`src/rtl/seq_divider_pkg.sv`:
```
// Shared definitions for the sequential divider: the state encoding and the
// iteration-counter width helper.
package seq_divider_pkg;

    typedef enum logic [1:0] {
        IDLE = 2'b00,
        EXEC = 2'b01,
        DONE = 2'b10
    } state_t;

    function automatic int cnt_width(input int width);
        return $clog2(width) + 1;
    endfunction

endpackage

```
`src/rtl/seq_divider_cla_sub.sv`:
```
// WIDTH-bit subtractor, minuend - subtrahend, built from 4-bit carry look-ahead
// slices rippling between slices. borrow is high when subtrahend > minuend.
module cla_sub #(
    parameter int WIDTH = 33
) (
    input  logic [WIDTH-1:0] minuend,
    input  logic [WIDTH-1:0] subtrahend,
    output logic [WIDTH-1:0] difference,
    output logic             borrow
);

    localparam int SLICES = (WIDTH + 3) / 4;
    localparam int PAD_W  = SLICES * 4;

    logic [PAD_W-1:0] a_pad;
    logic [PAD_W-1:0] b_pad;
    logic [PAD_W-1:0] sum_pad;

    // Pad bits become a=0, b=1 after inversion, so the final carry propagates
    // unchanged through the padding and the last slice's carry-out is the result.
    assign a_pad = PAD_W'(minuend);
    assign b_pad = ~(PAD_W'(subtrahend));

    genvar gi;
    generate
        for (gi = 0; gi < SLICES; gi++) begin : slice
            logic       ci;
            logic [3:0] g;
            logic [3:0] p;
            logic [4:0] cv;

            if (gi == 0) begin : g_first
                assign ci = 1'b1;
            end else begin : g_chain
                assign ci = slice[gi-1].cv[4];
            end

            assign g = a_pad[4*gi +: 4] & b_pad[4*gi +: 4];
            assign p = a_pad[4*gi +: 4] ^ b_pad[4*gi +: 4];

            assign cv[0] = ci;
            assign cv[1] = g[0] | (p[0] & ci);
            assign cv[2] = g[1] | (p[1] & g[0]) | (p[1] & p[0] & ci);
            assign cv[3] = g[2] | (p[2] & g[1]) | (p[2] & p[1] & g[0])
                         | (p[2] & p[1] & p[0] & ci);
            assign cv[4] = g[3] | (p[3] & g[2]) | (p[3] & p[2] & g[1])
                         | (p[3] & p[2] & p[1] & g[0])
                         | (p[3] & p[2] & p[1] & p[0] & ci);

            assign sum_pad[4*gi +: 4] = p ^ cv[3:0];
        end

        if (PAD_W > WIDTH) begin : g_pad
            logic pad_unused;
            assign pad_unused = ^sum_pad[PAD_W-1:WIDTH];
        end
    endgenerate

    assign difference = sum_pad[WIDTH-1:0];
    assign borrow     = ~slice[SLICES-1].cv[4];

endmodule

```
`src/rtl/seq_divider.sv`:
```
// Unsigned radix-2 restoring sequential divider: one quotient bit per clock,
// trial subtraction on a carry look-ahead subtractor, start/clear/done control.
module seq_divider
    import seq_divider_pkg::*;
#(
    parameter int WIDTH = 32
) (
    input  logic             clk,
    input  logic             reset_n,
    input  logic             op_start,
    input  logic             op_clear,
    input  logic [WIDTH-1:0] dividend,
    input  logic [WIDTH-1:0] divisor,
    output logic [WIDTH-1:0] quotient,
    output logic [WIDTH-1:0] remainder,
    output logic             busy,
    output logic             op_done,
    output logic             div_by_zero
);

    localparam int CW = cnt_width(WIDTH);

    state_t           state_reg, state_next;
    // After every restoring step R < D, so the top bit of the (WIDTH+1)-bit
    // partial remainder is always zero and is not stored.
    logic [WIDTH-1:0] r_reg, r_next;
    logic [WIDTH-1:0] q_reg, q_next;
    logic [WIDTH-1:0] d_reg, d_next;
    logic [WIDTH-1:0] quot_reg, quot_next;
    logic [WIDTH-1:0] rem_reg, rem_next;
    logic [CW-1:0]    cnt_reg, cnt_next;
    logic             dbz_reg, dbz_next;

    logic [WIDTH:0]   trial_a;
    logic [WIDTH:0]   trial_diff;
    logic             trial_borrow;
    logic             diff_msb_unused;
    logic [WIDTH-1:0] r_step;
    logic [WIDTH-1:0] q_shift;

    assign trial_a = {r_reg, q_reg[WIDTH-1]};

    cla_sub #(
        .WIDTH (WIDTH + 1)
    ) u_cla_sub (
        .minuend    (trial_a),
        .subtrahend ({1'b0, d_reg}),
        .difference (trial_diff),
        .borrow     (trial_borrow)
    );

    assign diff_msb_unused = trial_diff[WIDTH];
    assign r_step  = trial_borrow ? trial_a[WIDTH-1:0] : trial_diff[WIDTH-1:0];
    assign q_shift = {q_reg[WIDTH-2:0], ~trial_borrow};

    always_ff @(posedge clk or negedge reset_n) begin
        if (!reset_n) begin
            state_reg <= IDLE;
            r_reg     <= '0;
            q_reg     <= '0;
            d_reg     <= '0;
            quot_reg  <= '0;
            rem_reg   <= '0;
            cnt_reg   <= '0;
            dbz_reg   <= 1'b0;
        end else begin
            state_reg <= state_next;
            r_reg     <= r_next;
            q_reg     <= q_next;
            d_reg     <= d_next;
            quot_reg  <= quot_next;
            rem_reg   <= rem_next;
            cnt_reg   <= cnt_next;
            dbz_reg   <= dbz_next;
        end
    end

    always_comb begin
        state_next = state_reg;
        r_next     = r_reg;
        q_next     = q_reg;
        d_next     = d_reg;
        quot_next  = quot_reg;
        rem_next   = rem_reg;
        cnt_next   = cnt_reg;
        dbz_next   = dbz_reg;

        if (op_clear) begin
            state_next = IDLE;
            r_next     = '0;
            q_next     = '0;
            d_next     = '0;
            quot_next  = '0;
            rem_next   = '0;
            cnt_next   = '0;
            dbz_next   = 1'b0;
        end else begin
            case (state_reg)
                IDLE, DONE: begin
                    if (op_start) begin
                        if (divisor == '0) begin
                            state_next = DONE;
                            quot_next  = '1;
                            rem_next   = dividend;
                            dbz_next   = 1'b1;
                        end else begin
                            state_next = EXEC;
                            r_next     = '0;
                            q_next     = dividend;
                            d_next     = divisor;
                            cnt_next   = '0;
                            dbz_next   = 1'b0;
                        end
                    end
                end
                EXEC: begin
                    r_next   = r_step;
                    q_next   = q_shift;
                    cnt_next = cnt_reg + 1'b1;
                    if (cnt_reg == CW'(WIDTH - 1)) begin
                        state_next = DONE;
                        quot_next  = q_shift;
                        rem_next   = r_step;
                    end
                end
                default: begin
                    state_next = IDLE;
                end
            endcase
        end
    end

    assign quotient    = quot_reg;
    assign remainder   = rem_reg;
    assign busy        = (state_reg == EXEC);
    assign op_done     = (state_reg == DONE);
    assign div_by_zero = dbz_reg;

endmodule

```
`config.mk`:
```
export PLATFORM = ihp-sg13g2
export DESIGN_NAME = seq_divider
export DESIGN_NICKNAME = d
export VERILOG_FILES = /design/src/rtl/seq_divider_pkg.sv /design/src/rtl/seq_divider_cla_sub.sv /design/src/rtl/seq_divider.sv
export SDC_FILE = /design/constraint.sdc
export NUM_CORES = 1
export LEC_CHECK = 0
export BUFFER_PORTS_ARGS = -buffer_cell sg13g2_buf_2
export CAP_MARGIN = 5
export CORE_UTILIZATION = 45
export DETAILED_ROUTE_END_ITERATION = 12
export PLACE_DENSITY = 0.69
export SYNTH_ARGS = -nofsm -noshare
export SYNTH_HDL_FRONTEND = slang
export SYNTH_SLANG_ARGS = --single-unit
```
`constraint.sdc`:
```
create_clock -name clk -period 4.01 [get_ports clk]
set_clock_uncertainty 0.2 [all_clocks]
set_input_delay 0.401 -clock clk [delete_from_list [all_inputs] [get_ports clk]]
set_output_delay 0.401 -clock clk [all_outputs]
set_load 0.05 [all_outputs]
```
==> Word-level counts from Yosys, hierarchy flattened <==
Index checks and enable logic that the tools add are counted.
{ "totals": {"ff_bits": 169, "wordCells": 306, "input_bits": 68, "ramBits": 0, "latch_bits": 0, "mem_count": 0, "out_inout_bits": 67, "mem_bits_ro": 0} }
{ "op_classes": {"n_shift": 0, "mux": 36, "n_mul": 0, "order_cmp": 0, "reduce_logical": 11, "div": 0, "n_addsub": 1, "bitwise": 242, "eq_ne": 8} }
{ "op_table": {"columns": ["op", "count"], "rows": [
  ["32-bit two-way mux", 19],
  ["32-bit one-hot mux with 2 select lines", 4],
  ["1-bit bitwise AND", 131],
  ["1-bit bitwise OR", 84],
  ["4-bit bitwise XOR", 16],
  ["32-bit inverter with 36-bit output", 1],
  ["4-bit bitwise AND", 8],
  ["32-bit zero test", 1],
  ["6-bit two-way mux", 3],
  ["6-bit one-hot mux with 2 select lines", 1],
  ["3-bit != test, second input constant", 3],
  ["2-bit two-way mux", 4],
  ["6-bit by 1-bit adder with 6-bit output, second input constant", 1],
  ["6-bit by 5-bit equality test with 1-bit output, second input constant", 1],
  ["3-bit AND reduction", 2],
  ["1-bit by 4-bit bitwise AND with 4-bit output", 1],
  ["1-bit two-way mux", 4],
  ["2-bit one-hot mux with 2 select lines", 1],
  ["2-bit AND reduction", 2],
  ["4-bit AND reduction", 1],
  ["2-bit nonzero test", 2],
  ["1-bit by 4-bit bitwise XOR with 4-bit output", 1],
  ["3-bit by 2-bit != test with 1-bit output, second input constant", 1],
  ["3-bit nonzero test", 1],
  ["other kinds (5)", 5]
]} }

==> Logic depth before layout (Yosys ltp) <==
Gate-level depths: netlist (run 1).
{ "depth": {"word_depth": 27, "ltp_mapped": 17, "depth_no_buf": 13} }

==> Cells and area by module <==
Synthesis (run 1) repeated with hierarchy kept, for this count alone.
{ "hier_totals": {"hier_cells": 1184, "hier_area_um2": 18408.8} }
{ "by_module_without_submodules": {"columns": ["module", "cells_per_inst", "area_per_inst_um2", "seq_area_each_um2", "n_inst"], "rows": [
  ["seq_divider", 854, 15155.7, 8279.1, 1],
  ["cla_sub", 330, 3253.1, 0.0, 1]
]} }

==> Least setup slack after synthesis (run 1) <==
OpenSTA, ideal clock, no wires.
{ "synth_timing": {"kind": "flip-flop to flip-flop", "start": "reg q_reg[31]", "end": "reg rem_reg[19], in the netlist remainder[19]", "setup_ns": 0.127, "period_less_slack_ns": 2.419, "setup_slack_ns": 1.591, "path_stages_with_launch": 14, "n_path_buf": 0, "arrival_time_ns": 2.092, "required_time_ns": 3.683, "path_cell_list": "dfrbpq_1 nand2b_2 a221oi_1 or3_1 a221oi_1 nor4_1 nor4_2 nor4_2 nor3_2 a221oi_1 a221oi_1 mux2_1 mux2_1 a22oi_1"} }
{ "synth_via": {"elab_chain_len": 24, "elab_cells_between_ends": 29, "cone_classes": "4 x mux; 25 x bitwise"} }
{ "synth_lines": {"columns": ["element", "line_no", "source"], "rows": [
  ["from (decl)", "seq_divider.sv:27", "logic [WIDTH-1:0] q_reg, q_next;"],
  ["from (signal assigned)", "seq_divider.sv:69", "q_reg <= q_next;"],
  ["4-bit bitwise AND", "seq_divider_cla_sub.sv:38", "assign g = a_pad[4*gi +: 4] & b_pad[4*gi +: 4];"],
  ["1-bit bitwise AND", "seq_divider_cla_sub.sv:47", "| (p[3] & p[2] & p[1] & g[0])"],
  ["1-bit bitwise OR", "seq_divider_cla_sub.sv:47", null],
  ["1-bit bitwise OR (*)", "seq_divider_cla_sub.sv:48", "| (p[3] & p[2] & p[1] & p[0] & ci);"],
  ["1-bit bitwise AND (*)", "seq_divider_cla_sub.sv:48", null],
  ["1-bit bitwise OR (*)", "seq_divider_cla_sub.sv:48", null],
  ["1-bit bitwise AND (*)", "seq_divider_cla_sub.sv:48", null],
  ["1-bit bitwise OR (*)", "seq_divider_cla_sub.sv:48", null],
  ["(+8 left out)", null, null],
  ["1-bit bitwise AND", "seq_divider_cla_sub.sv:48", null],
  ["1-bit bitwise OR", "seq_divider_cla_sub.sv:48", null],
  ["1-bit bitwise AND", "seq_divider_cla_sub.sv:48", null],
  ["1-bit bitwise OR", "seq_divider_cla_sub.sv:48", null],
  ["32-bit two-way mux (*)", "seq_divider.sv:53", "assign r_step = trial_borrow ? trial_a[WIDTH-1:0] : trial_diff[WIDTH-1:0];"],
  ["32-bit two-way mux (*)", "seq_divider.sv:120", "if (cnt_reg == CW'(WIDTH - 1)) begin"],
  ["32-bit one-hot mux with 2 select lines (*)", "seq_divider.sv:98", "case (state_reg)"],
  ["32-bit two-way mux (*)", "seq_divider.sv:88", "if (op_clear) begin"],
  ["to (signal assigned)", "seq_divider.sv:72", "rem_reg <= rem_next;"],
  ["to (decl)", "seq_divider.sv:30", "logic [WIDTH-1:0] rem_reg, rem_next;"]
]} }
Every way passes the cells marked *; elsewhere a longest branch is shown, timed or not. The select of a mux whose other input is x is not followed.
A chain may end at the register's enable or synchronous reset.

==> Final worst setup path (run 1) <==
{ "layout_timing": {"start": "reg q_reg[31]", "end": "reg rem_reg[2], in the netlist remainder[2]"} }
{ "layout_via": {"elab_chain_len": 24, "elab_cells_between_ends": 31, "cone_classes": "4 x mux; 27 x bitwise"} }
{ "layout_lines": {"columns": ["element", "line_no"], "rows": [
  ["4-bit bitwise AND", "seq_divider_cla_sub.sv:38"],
  ["1-bit bitwise AND", "seq_divider_cla_sub.sv:47"],
  ["1-bit bitwise OR", "seq_divider_cla_sub.sv:47"],
  ["1-bit bitwise OR", "seq_divider_cla_sub.sv:48"],
  ["1-bit bitwise AND", "seq_divider_cla_sub.sv:48"],
  ["1-bit bitwise OR", "seq_divider_cla_sub.sv:48"],
  ["1-bit bitwise AND", "seq_divider_cla_sub.sv:48"],
  ["1-bit bitwise OR", "seq_divider_cla_sub.sv:48"],
  ["(+8 left out)", null],
  ["1-bit bitwise AND", "seq_divider_cla_sub.sv:48"],
  ["1-bit bitwise OR", "seq_divider_cla_sub.sv:48"],
  ["1-bit bitwise AND", "seq_divider_cla_sub.sv:48"],
  ["1-bit bitwise OR", "seq_divider_cla_sub.sv:48"],
  ["32-bit two-way mux (*)", "seq_divider.sv:53"],
  ["32-bit two-way mux (*)", "seq_divider.sv:120"],
  ["32-bit one-hot mux with 2 select lines (*)", "seq_divider.sv:98"],
  ["32-bit two-way mux (*)", "seq_divider.sv:88"]
]} }
Marks and branches as above.

==> flow_metrics.py, run 1 <==
metrics = {
    "sta": {
        "rsz0062_at_grt": "no",
        "holdWs_ns": 0.01569,
        "setup-tns-final_ns": 0,
        "slew_viol_final": 0,
        "layout_min_cycle_time_ns": 3.174,
        "max_freq_mhz": 315.1,
        "slew_headroom": 0.8023,
        "drv_fanout": 1,
        "worst_pin_slew_ns": 0.4958,
        "fin_crit_sh": 0.7915,
        "hold_violations": 0,
        "setup_violations": 0,
    },
    "global_routing": {
        "grt_pass1_vias": 9299,
        "grt_max_degree": 17,
        "grt_antenna_before_repair": 0,
        "grt_overflow": 0,
        "grt_pass1_wl_um": 61730,
        "grt.total_usage": 0.09558,
    },
    "outcome": {
        "failed_checks": "fanout limit",
        "outcome": "complete, but fails checks",
    },
    "cts": {
        "cts_tree": "built",
        "clk_latency_ns": 0.37,
        "numCtsBuffers": 49,
        "htreeDepth": 5,
        "cts_sinks": 169,
        "cts_resized": 0,
        "clkTransAtPathRegs_ns": 0.03,
        "cts_root_buf": "buf_8",
        "cts_setup_buffers": 0,
        "ctsHoldBuffers": 10,
        "cts.path.max_buffers": 3,
    },
    "setup_path": {
        "rr_endpoint": "remainder[2]",
        "slowest_stage": "a221oi_1",
        "slowest_delay_ns": 0.34,
        "criticalPathCategory": "flip-flop to flip-flop",
        "cpMostUsedCell": "a221oi_1",
        "r2r_cells": 16,
        "path_cells": "nand2b_2, a221oi_1, or3_1, a22oi_1, a221oi_1, nor4_2, a21oi_1, o21ai_1, a221oi_1, buf_2, buf_1, buf_1, nor3_1, xnor2_1, a21oi_1, mux2_1",
        "required_ns": 4.06,
        "reg2reg_from": "q_reg[31]",
        "startpoint": "q_reg[31]",
        "cp_max_fo": 8,
        "cp-start-kind": "flip-flop",
        "crit_path_end_kind": "flip-flop",
        "arrival_ns": 3.22,
        "r2r_slack_ns": 0.84,
    },
    "synth": {
        "netlist-cell-type-count": 31,
        "syn_avg_cell_area_um2": 14.74,
        "synth-seq-cells": 169,
        "syn_nets": 1269,
        "ys_seq_area_frac": 0.4677,
        "synthFlopType": "dfrbpq_1",
        "yosysWarnings": 1,
        "syn_area_um2": 17700,
        "syn_inst": 1201,
    },
    "final_layout": {
        "ff_latch_area_um2": 8279,
        "diodes": 0,
        "nets": 1484,
        "final_common_cell": "nand2_1",
        "drive_above_1_share": 0.1370,
        "final_cell_mix": "nand2_1, o21ai_1, dfrbpq_1",
        "multi_input_area_um2": 8448,
        "area_growth_pct": 17.33,
        "fillers": 2197,
    },
    "placement": {
        "gp_congestion": 0.5428,
        "dp.final_hpwl_um": 31600,
        "port_buffers": 134,
    },
    "detailed_routing": {
        "vias": 9099,
        "metal4WireLength_um": 1644,
        "viasPerCell": 6.394,
        "finalWirelength_um": 39780,
        "firstDrtPassIters": 5,
        "wl_per_cell_um": 27.96,
        "ant_nets": 0,
        "wl_metal2_um": 20530,
        "route.detailed.drc": 0,
        "drtIter0Drc": 589,
        "wl_metal3_um": 17600,
    },
    "run": {
        "drv_cap": 0,
    },
    "floorplanning": {
        "io_pins": 135,
        "num_rows": 52,
        "dieArea_um2": 54450,
        "core_area_um2": 38870,
        "fp.dieH_um": 233.3,
        "taps": 0,
        "initial_core_util": 0.4554,
        "die_w_um": 233.3,
    },
    "pwr": {
        "irDropWorstVdd_mv": 12.83,
        "combPwrFrac": 0.336,
        "switchingPower_mw": 2.168,
        "pwr-share-clk": 0.256,
        "p_int_mw": 4.703,
        "leakagePower_nw": 1253,
        "p_seq_frac": 0.408,
        "sw_frac_of_total": 0.3155,
        "powerDensity_nw_per_um2": 330.9,
    },
    "hold_path": {
        "hold_path_end": "d_reg[20]",
        "hold_path.startpoint": "divisor[20]",
        "min_path_cells": 3,
        "worstHoldPathType": "input port to flip-flop",
    },
}
[worst max path at each step]
stage / to / slack (ns) / cells past startpoint
6_report: remainder[2] / 0.84 / 16
5_1_grt: remainder[5] / 0.61 / 16
3_3_place_gp: remainder[7] / 1.06 / 16
2_1_floorplan: remainder[19] / 1.59 / 13
4_1_cts: remainder[2] / 0.87 / 16
3_5_place_dp: remainder[2] / 0.89 / 16
[power groups by stage]
stage / registers [mW] / clock network, mW / logic [mW]
floorplan: 2.95 / 0 / 1.55
global placement: 2.82 / 0 / 2.24
detailed placement: 2.83 / 0 / 2.27
CTS: 2.81 / 1.76 / 2.29
global route: 2.83 / 1.84 / 2.52
finish: 2.81 / 1.76 / 2.31
[metal layers]
| metal | global-route usage | share of wire |
|---|---|---|
| Metal4 | 0.002886 | 0.041 |
| Metal2 | 0.2350 | 0.52 |
| Metal5 | 0 | 0.00015 |
| Metal3 | 0.1531 | 0.44 |
[metrics by stage]
stage               setup WS, ns  power [mW]  instances  utilization  cell area, um^2
floorplan                  1.591       4.507       1201            -            17700
global placement           1.057       5.063       1353       0.4893            19020
detailed placement        0.8887       5.093       1353       0.4893            19020
CTS                       0.8685       6.862       1421       0.5335            20740
global route              0.6128       7.189       1423       0.5343            20770
finish                    0.8361       6.873       1423       0.5343            20770
[cells in the mapped netlist (6+ instances only)]
library cell	n	share of area
and4_1	6	0.0049
xor2_1	10	0.0082
nand2b_1	32	0.016
nand4_1	6	0.0037
buf_1	86	0.035
or2_1	48	0.025
nor4_1	18	0.011
and3_1	7	0.0050
inv_1	48	0.015
or3_1	6	0.0043
o21ai_1	193	0.099
nor3_1	32	0.016
a22oi_1	12	0.0074
nand2_1	195	0.080
nand3_1	13	0.0067
and2_1	10	0.0051
a21oi_1	117	0.060
nor4_2	6	0.0074
xnor2_1	43	0.035
nor2_1	50	0.021
nor2b_1	27	0.014
dfrbpq_1	169	0.47
mux2_1	9	0.0092
a221oi_1	16	0.013
a21o_1	27	0.019
[cells by family (layout without fill, tap and decap cells)]
kind of cell           Yosys count  count (layout)  synth area share
flip-flops                     169             169            0.4677
multiplexers                     9               9          0.009225
AND/OR/NAND/NOR                463             463            0.2258
AO/OA/AOI/OAI                  365             365            0.1987
XOR/XNOR                        53              53           0.04346
buffers and inverters          142             364           0.05504
[critical path, delay by kind of cell, from the launching register on]
| family | cells | cell delay (ns) |
|---|---|---|
| AO/OA/AOI/OAI | 7 | 1.26 |
| buffers and inverters | 3 | 0.57 |
| flip-flops | 1 | 0.20 |
| multiplexers | 1 | 0.14 |
| XOR/XNOR | 1 | 0.12 |
| AND/OR/NAND/NOR | 4 | 0.54 |
[area by class of cell]
cell class              count  area share
flip-flops and latches    169      0.3986
clock inverters             9    0.002359
repair buffers            258      0.1073
inverters                  48     0.01258
multi-input cells         890      0.4067
clock buffers              49     0.07242
(Power assumes the default switching activity.)
==> inputs of run 2 (changes only) <==
==> constraint.sdc (replaced) <==
create_clock -name clk -period 3.15 [get_ports clk]
set_clock_uncertainty 0.2 [all_clocks]
set_input_delay 0.315 -clock clk [delete_from_list [all_inputs] [get_ports clk]]
set_output_delay 0.315 -clock clk [all_outputs]
set_load 0.05 [all_outputs]
==> flow_metrics.py, run 2 (same netlist as run 1, synthesis figures left out) <==
metrics = {
    "outcome": {
        "outcome": "complete, but fails checks",
        "failed_checks": "fanout limit",
    },
    "setup_path": {
        "r2r_slack_ns": 0.31,
        "startpoint": "r_reg[1]",
        "r2r_cells": 14,
        "slowest_stage": "nor4_2",
        "rr_endpoint": "remainder[19]",
        "cp_max_fo": 5,
        "cp-start-kind": "flip-flop",
        "slowest_delay_ns": 0.28,
        "criticalPathCategory": "flip-flop to flip-flop",
        "reg2reg_from": "r_reg[1]",
        "crit_path_end_kind": "flip-flop",
        "path_cells": "nor2b_1, nor2_1, or3_1, a22oi_1, a221oi_1, buf_1, nor4_2, nor4_2, nor3_2, a221oi_1, a221oi_1, mux2_1, mux2_1, a22oi_1",
        "required_ns": 3.19,
        "arrival_ns": 2.88,
        "cpMostUsedCell": "a221oi_1",
    },
    "detailed_routing": {
        "firstDrtPassIters": 4,
        "vias": 9347,
        "drtIter0Drc": 641,
        "ant_nets": 0,
        "viasPerCell": 6.389,
        "finalWirelength_um": 40850,
        "wl_per_cell_um": 27.92,
        "route.detailed.drc": 0,
    },
    "cts": {
        "cts_sinks": 169,
        "cts_root_buf": "buf_8",
        "clk_latency_ns": 0.37,
        "numCtsBuffers": 49,
        "htreeDepth": 5,
        "clkTransAtPathRegs_ns": 0.03,
        "cts_tree": "built",
        "cts.path.max_buffers": 3,
    },
    "global_routing": {
        "grtUsagemetal2": 0.2431,
        "busiest_layer": "Metal2",
        "grt.total_usage": 0.09823,
        "grt_use_metal4": 0.004009,
        "grt_use_metal3": 0.1553,
        "grt_pass1_vias": 9366,
        "grt_max_degree": 17,
        "grt_overflow": 0,
        "grt_antenna_before_repair": 0,
        "grt_pass1_wl_um": 63300,
    },
    "sta": {
        "setup-tns-final_ns": 0,
        "worst_pin_slew_ns": 0.5461,
        "hold_violations": 0,
        "slew_headroom": 0.7822,
        "postLayoutSetupSlackWorst_ns": 0.3120,
        "slew_viol_final": 0,
        "setup_violations": 0,
        "layout_min_cycle_time_ns": 2.838,
        "max_freq_mhz": 352.4,
        "rsz0062_at_grt": "no",
        "fin_crit_sh": 0.9009,
        "drv_fanout": 1,
    },
    "final_layout": {
        "ff_latch_area_um2": 8279,
        "diodes": 0,
        "multi_input_area_um2": 8459,
        "nets": 1524,
        "final_cell_mix": "nand2_1, o21ai_1, dfrbpq_1",
        "drive_above_1_share": 0.1360,
        "fillers": 2207,
        "area_growth_pct": 20.60,
        "final_area_um2": 21350,
        "final_common_cell": "nand2_1",
    },
    "run": {
        "drv_cap": 0,
    },
    "floorplanning": {
        "dieArea_um2": 54450,
        "num_rows": 52,
        "core_area_um2": 38870,
        "initial_core_util": 0.4554,
        "io_pins": 135,
        "die_w_um": 233.3,
        "taps": 0,
        "fp.dieH_um": 233.3,
    },
    "placement": {
        "dp.final_hpwl_um": 32070,
        "dp_slack_ns": 0.2060,
        "gp_congestion": 0.5485,
        "dpl_cell_area_um2": 19080,
        "port_buffers": 134,
    },
    "hold_path": {
        "hold_path.startpoint": "dividend[25]",
        "hold_path_end": "remainder[25]",
        "min_path_cells": 4,
        "worstHoldPathType": "input port to flip-flop",
    },
    "pwr": {
        "powerDensity_nw_per_um2": 412.2,
        "irDropWorstVdd_mv": 11.96,
        "leakagePower_nw": 1216,
    },
}
[run 2: cell types whose count changed in the layout (fill, tap and decap cells not counted)]
cell	before	now
buf_1	110	117
buf_2	136	139
dlygate4sd3_1	12	42
nor4_1	18	17
nor4_2	6	7
[run 2: per-stage QoR]
stage	power [mW]	utilization	std cells	hold WS, ns
2_1_floorplan	5.737	-	1201	0.06236
5_1_grt	9.213	0.5492	1463	0.01112
3_3_place_gp	6.452	0.4908	1360	0.07250
4_1_cts	8.772	0.5475	1458	0.005969
3_5_place_dp	6.485	0.4908	1360	0.07651
6_report	8.800	0.5492	1463	0.03371
[run 2: power breakdown]
group / switching, mW / internal (mW) / total, mW
combinational: 1.84 / 1.15 / 2.99
sequential: 0.213 / 3.36 / 3.58
clock: 0.716 / 1.51 / 2.23
[run 2: area by class of cell]
| cell class | count | area share |
|---|---|---|
| multi-input cells | 890 | 0.3962 |
| flip-flops and latches | 169 | 0.3878 |
| clock inverters | 9 | 0.002295 |
| repair buffers | 298 | 0.1310 |
| clock buffers | 49 | 0.07046 |
| inverters | 48 | 0.01224 |
[run 2: routing by layer]
metal	wire [um]	up-vias
Metal4	1964	0
Metal5	0	-
Metal3	17830	283
Metal2	21060	4319
Metal1	-	4745
[run 2: worst max path at each step]
| stage | end | slack (ns) |
|---|---|---|
| floorplan | remainder[19] | 0.73 |
| global placement | remainder[2] | 0.32 |
| detailed placement | remainder[3] | 0.21 |
| CTS | remainder[3] | 0.19 |
| global route | remainder[3] | 0.04 |
| finish | remainder[19] | 0.31 |
[run 2: critical path, delay by kind of cell, from the launching register on]
kind / cells / cell delay, ns
AND/OR/NAND/NOR: 6 / 0.98
AO/OA/AOI/OAI: 5 / 0.77
multiplexers: 2 / 0.38
flip-flops: 1 / 0.23
buffers and inverters: 1 / 0.13
[run 2: what timing repair did]
action                     4_1_cts  5_1_grt
hold endpoints to repair        40        2
setup buffers                    0        3
hold buffers                    40        2
setup endpoints to repair        0        9
resized for setup                0        1
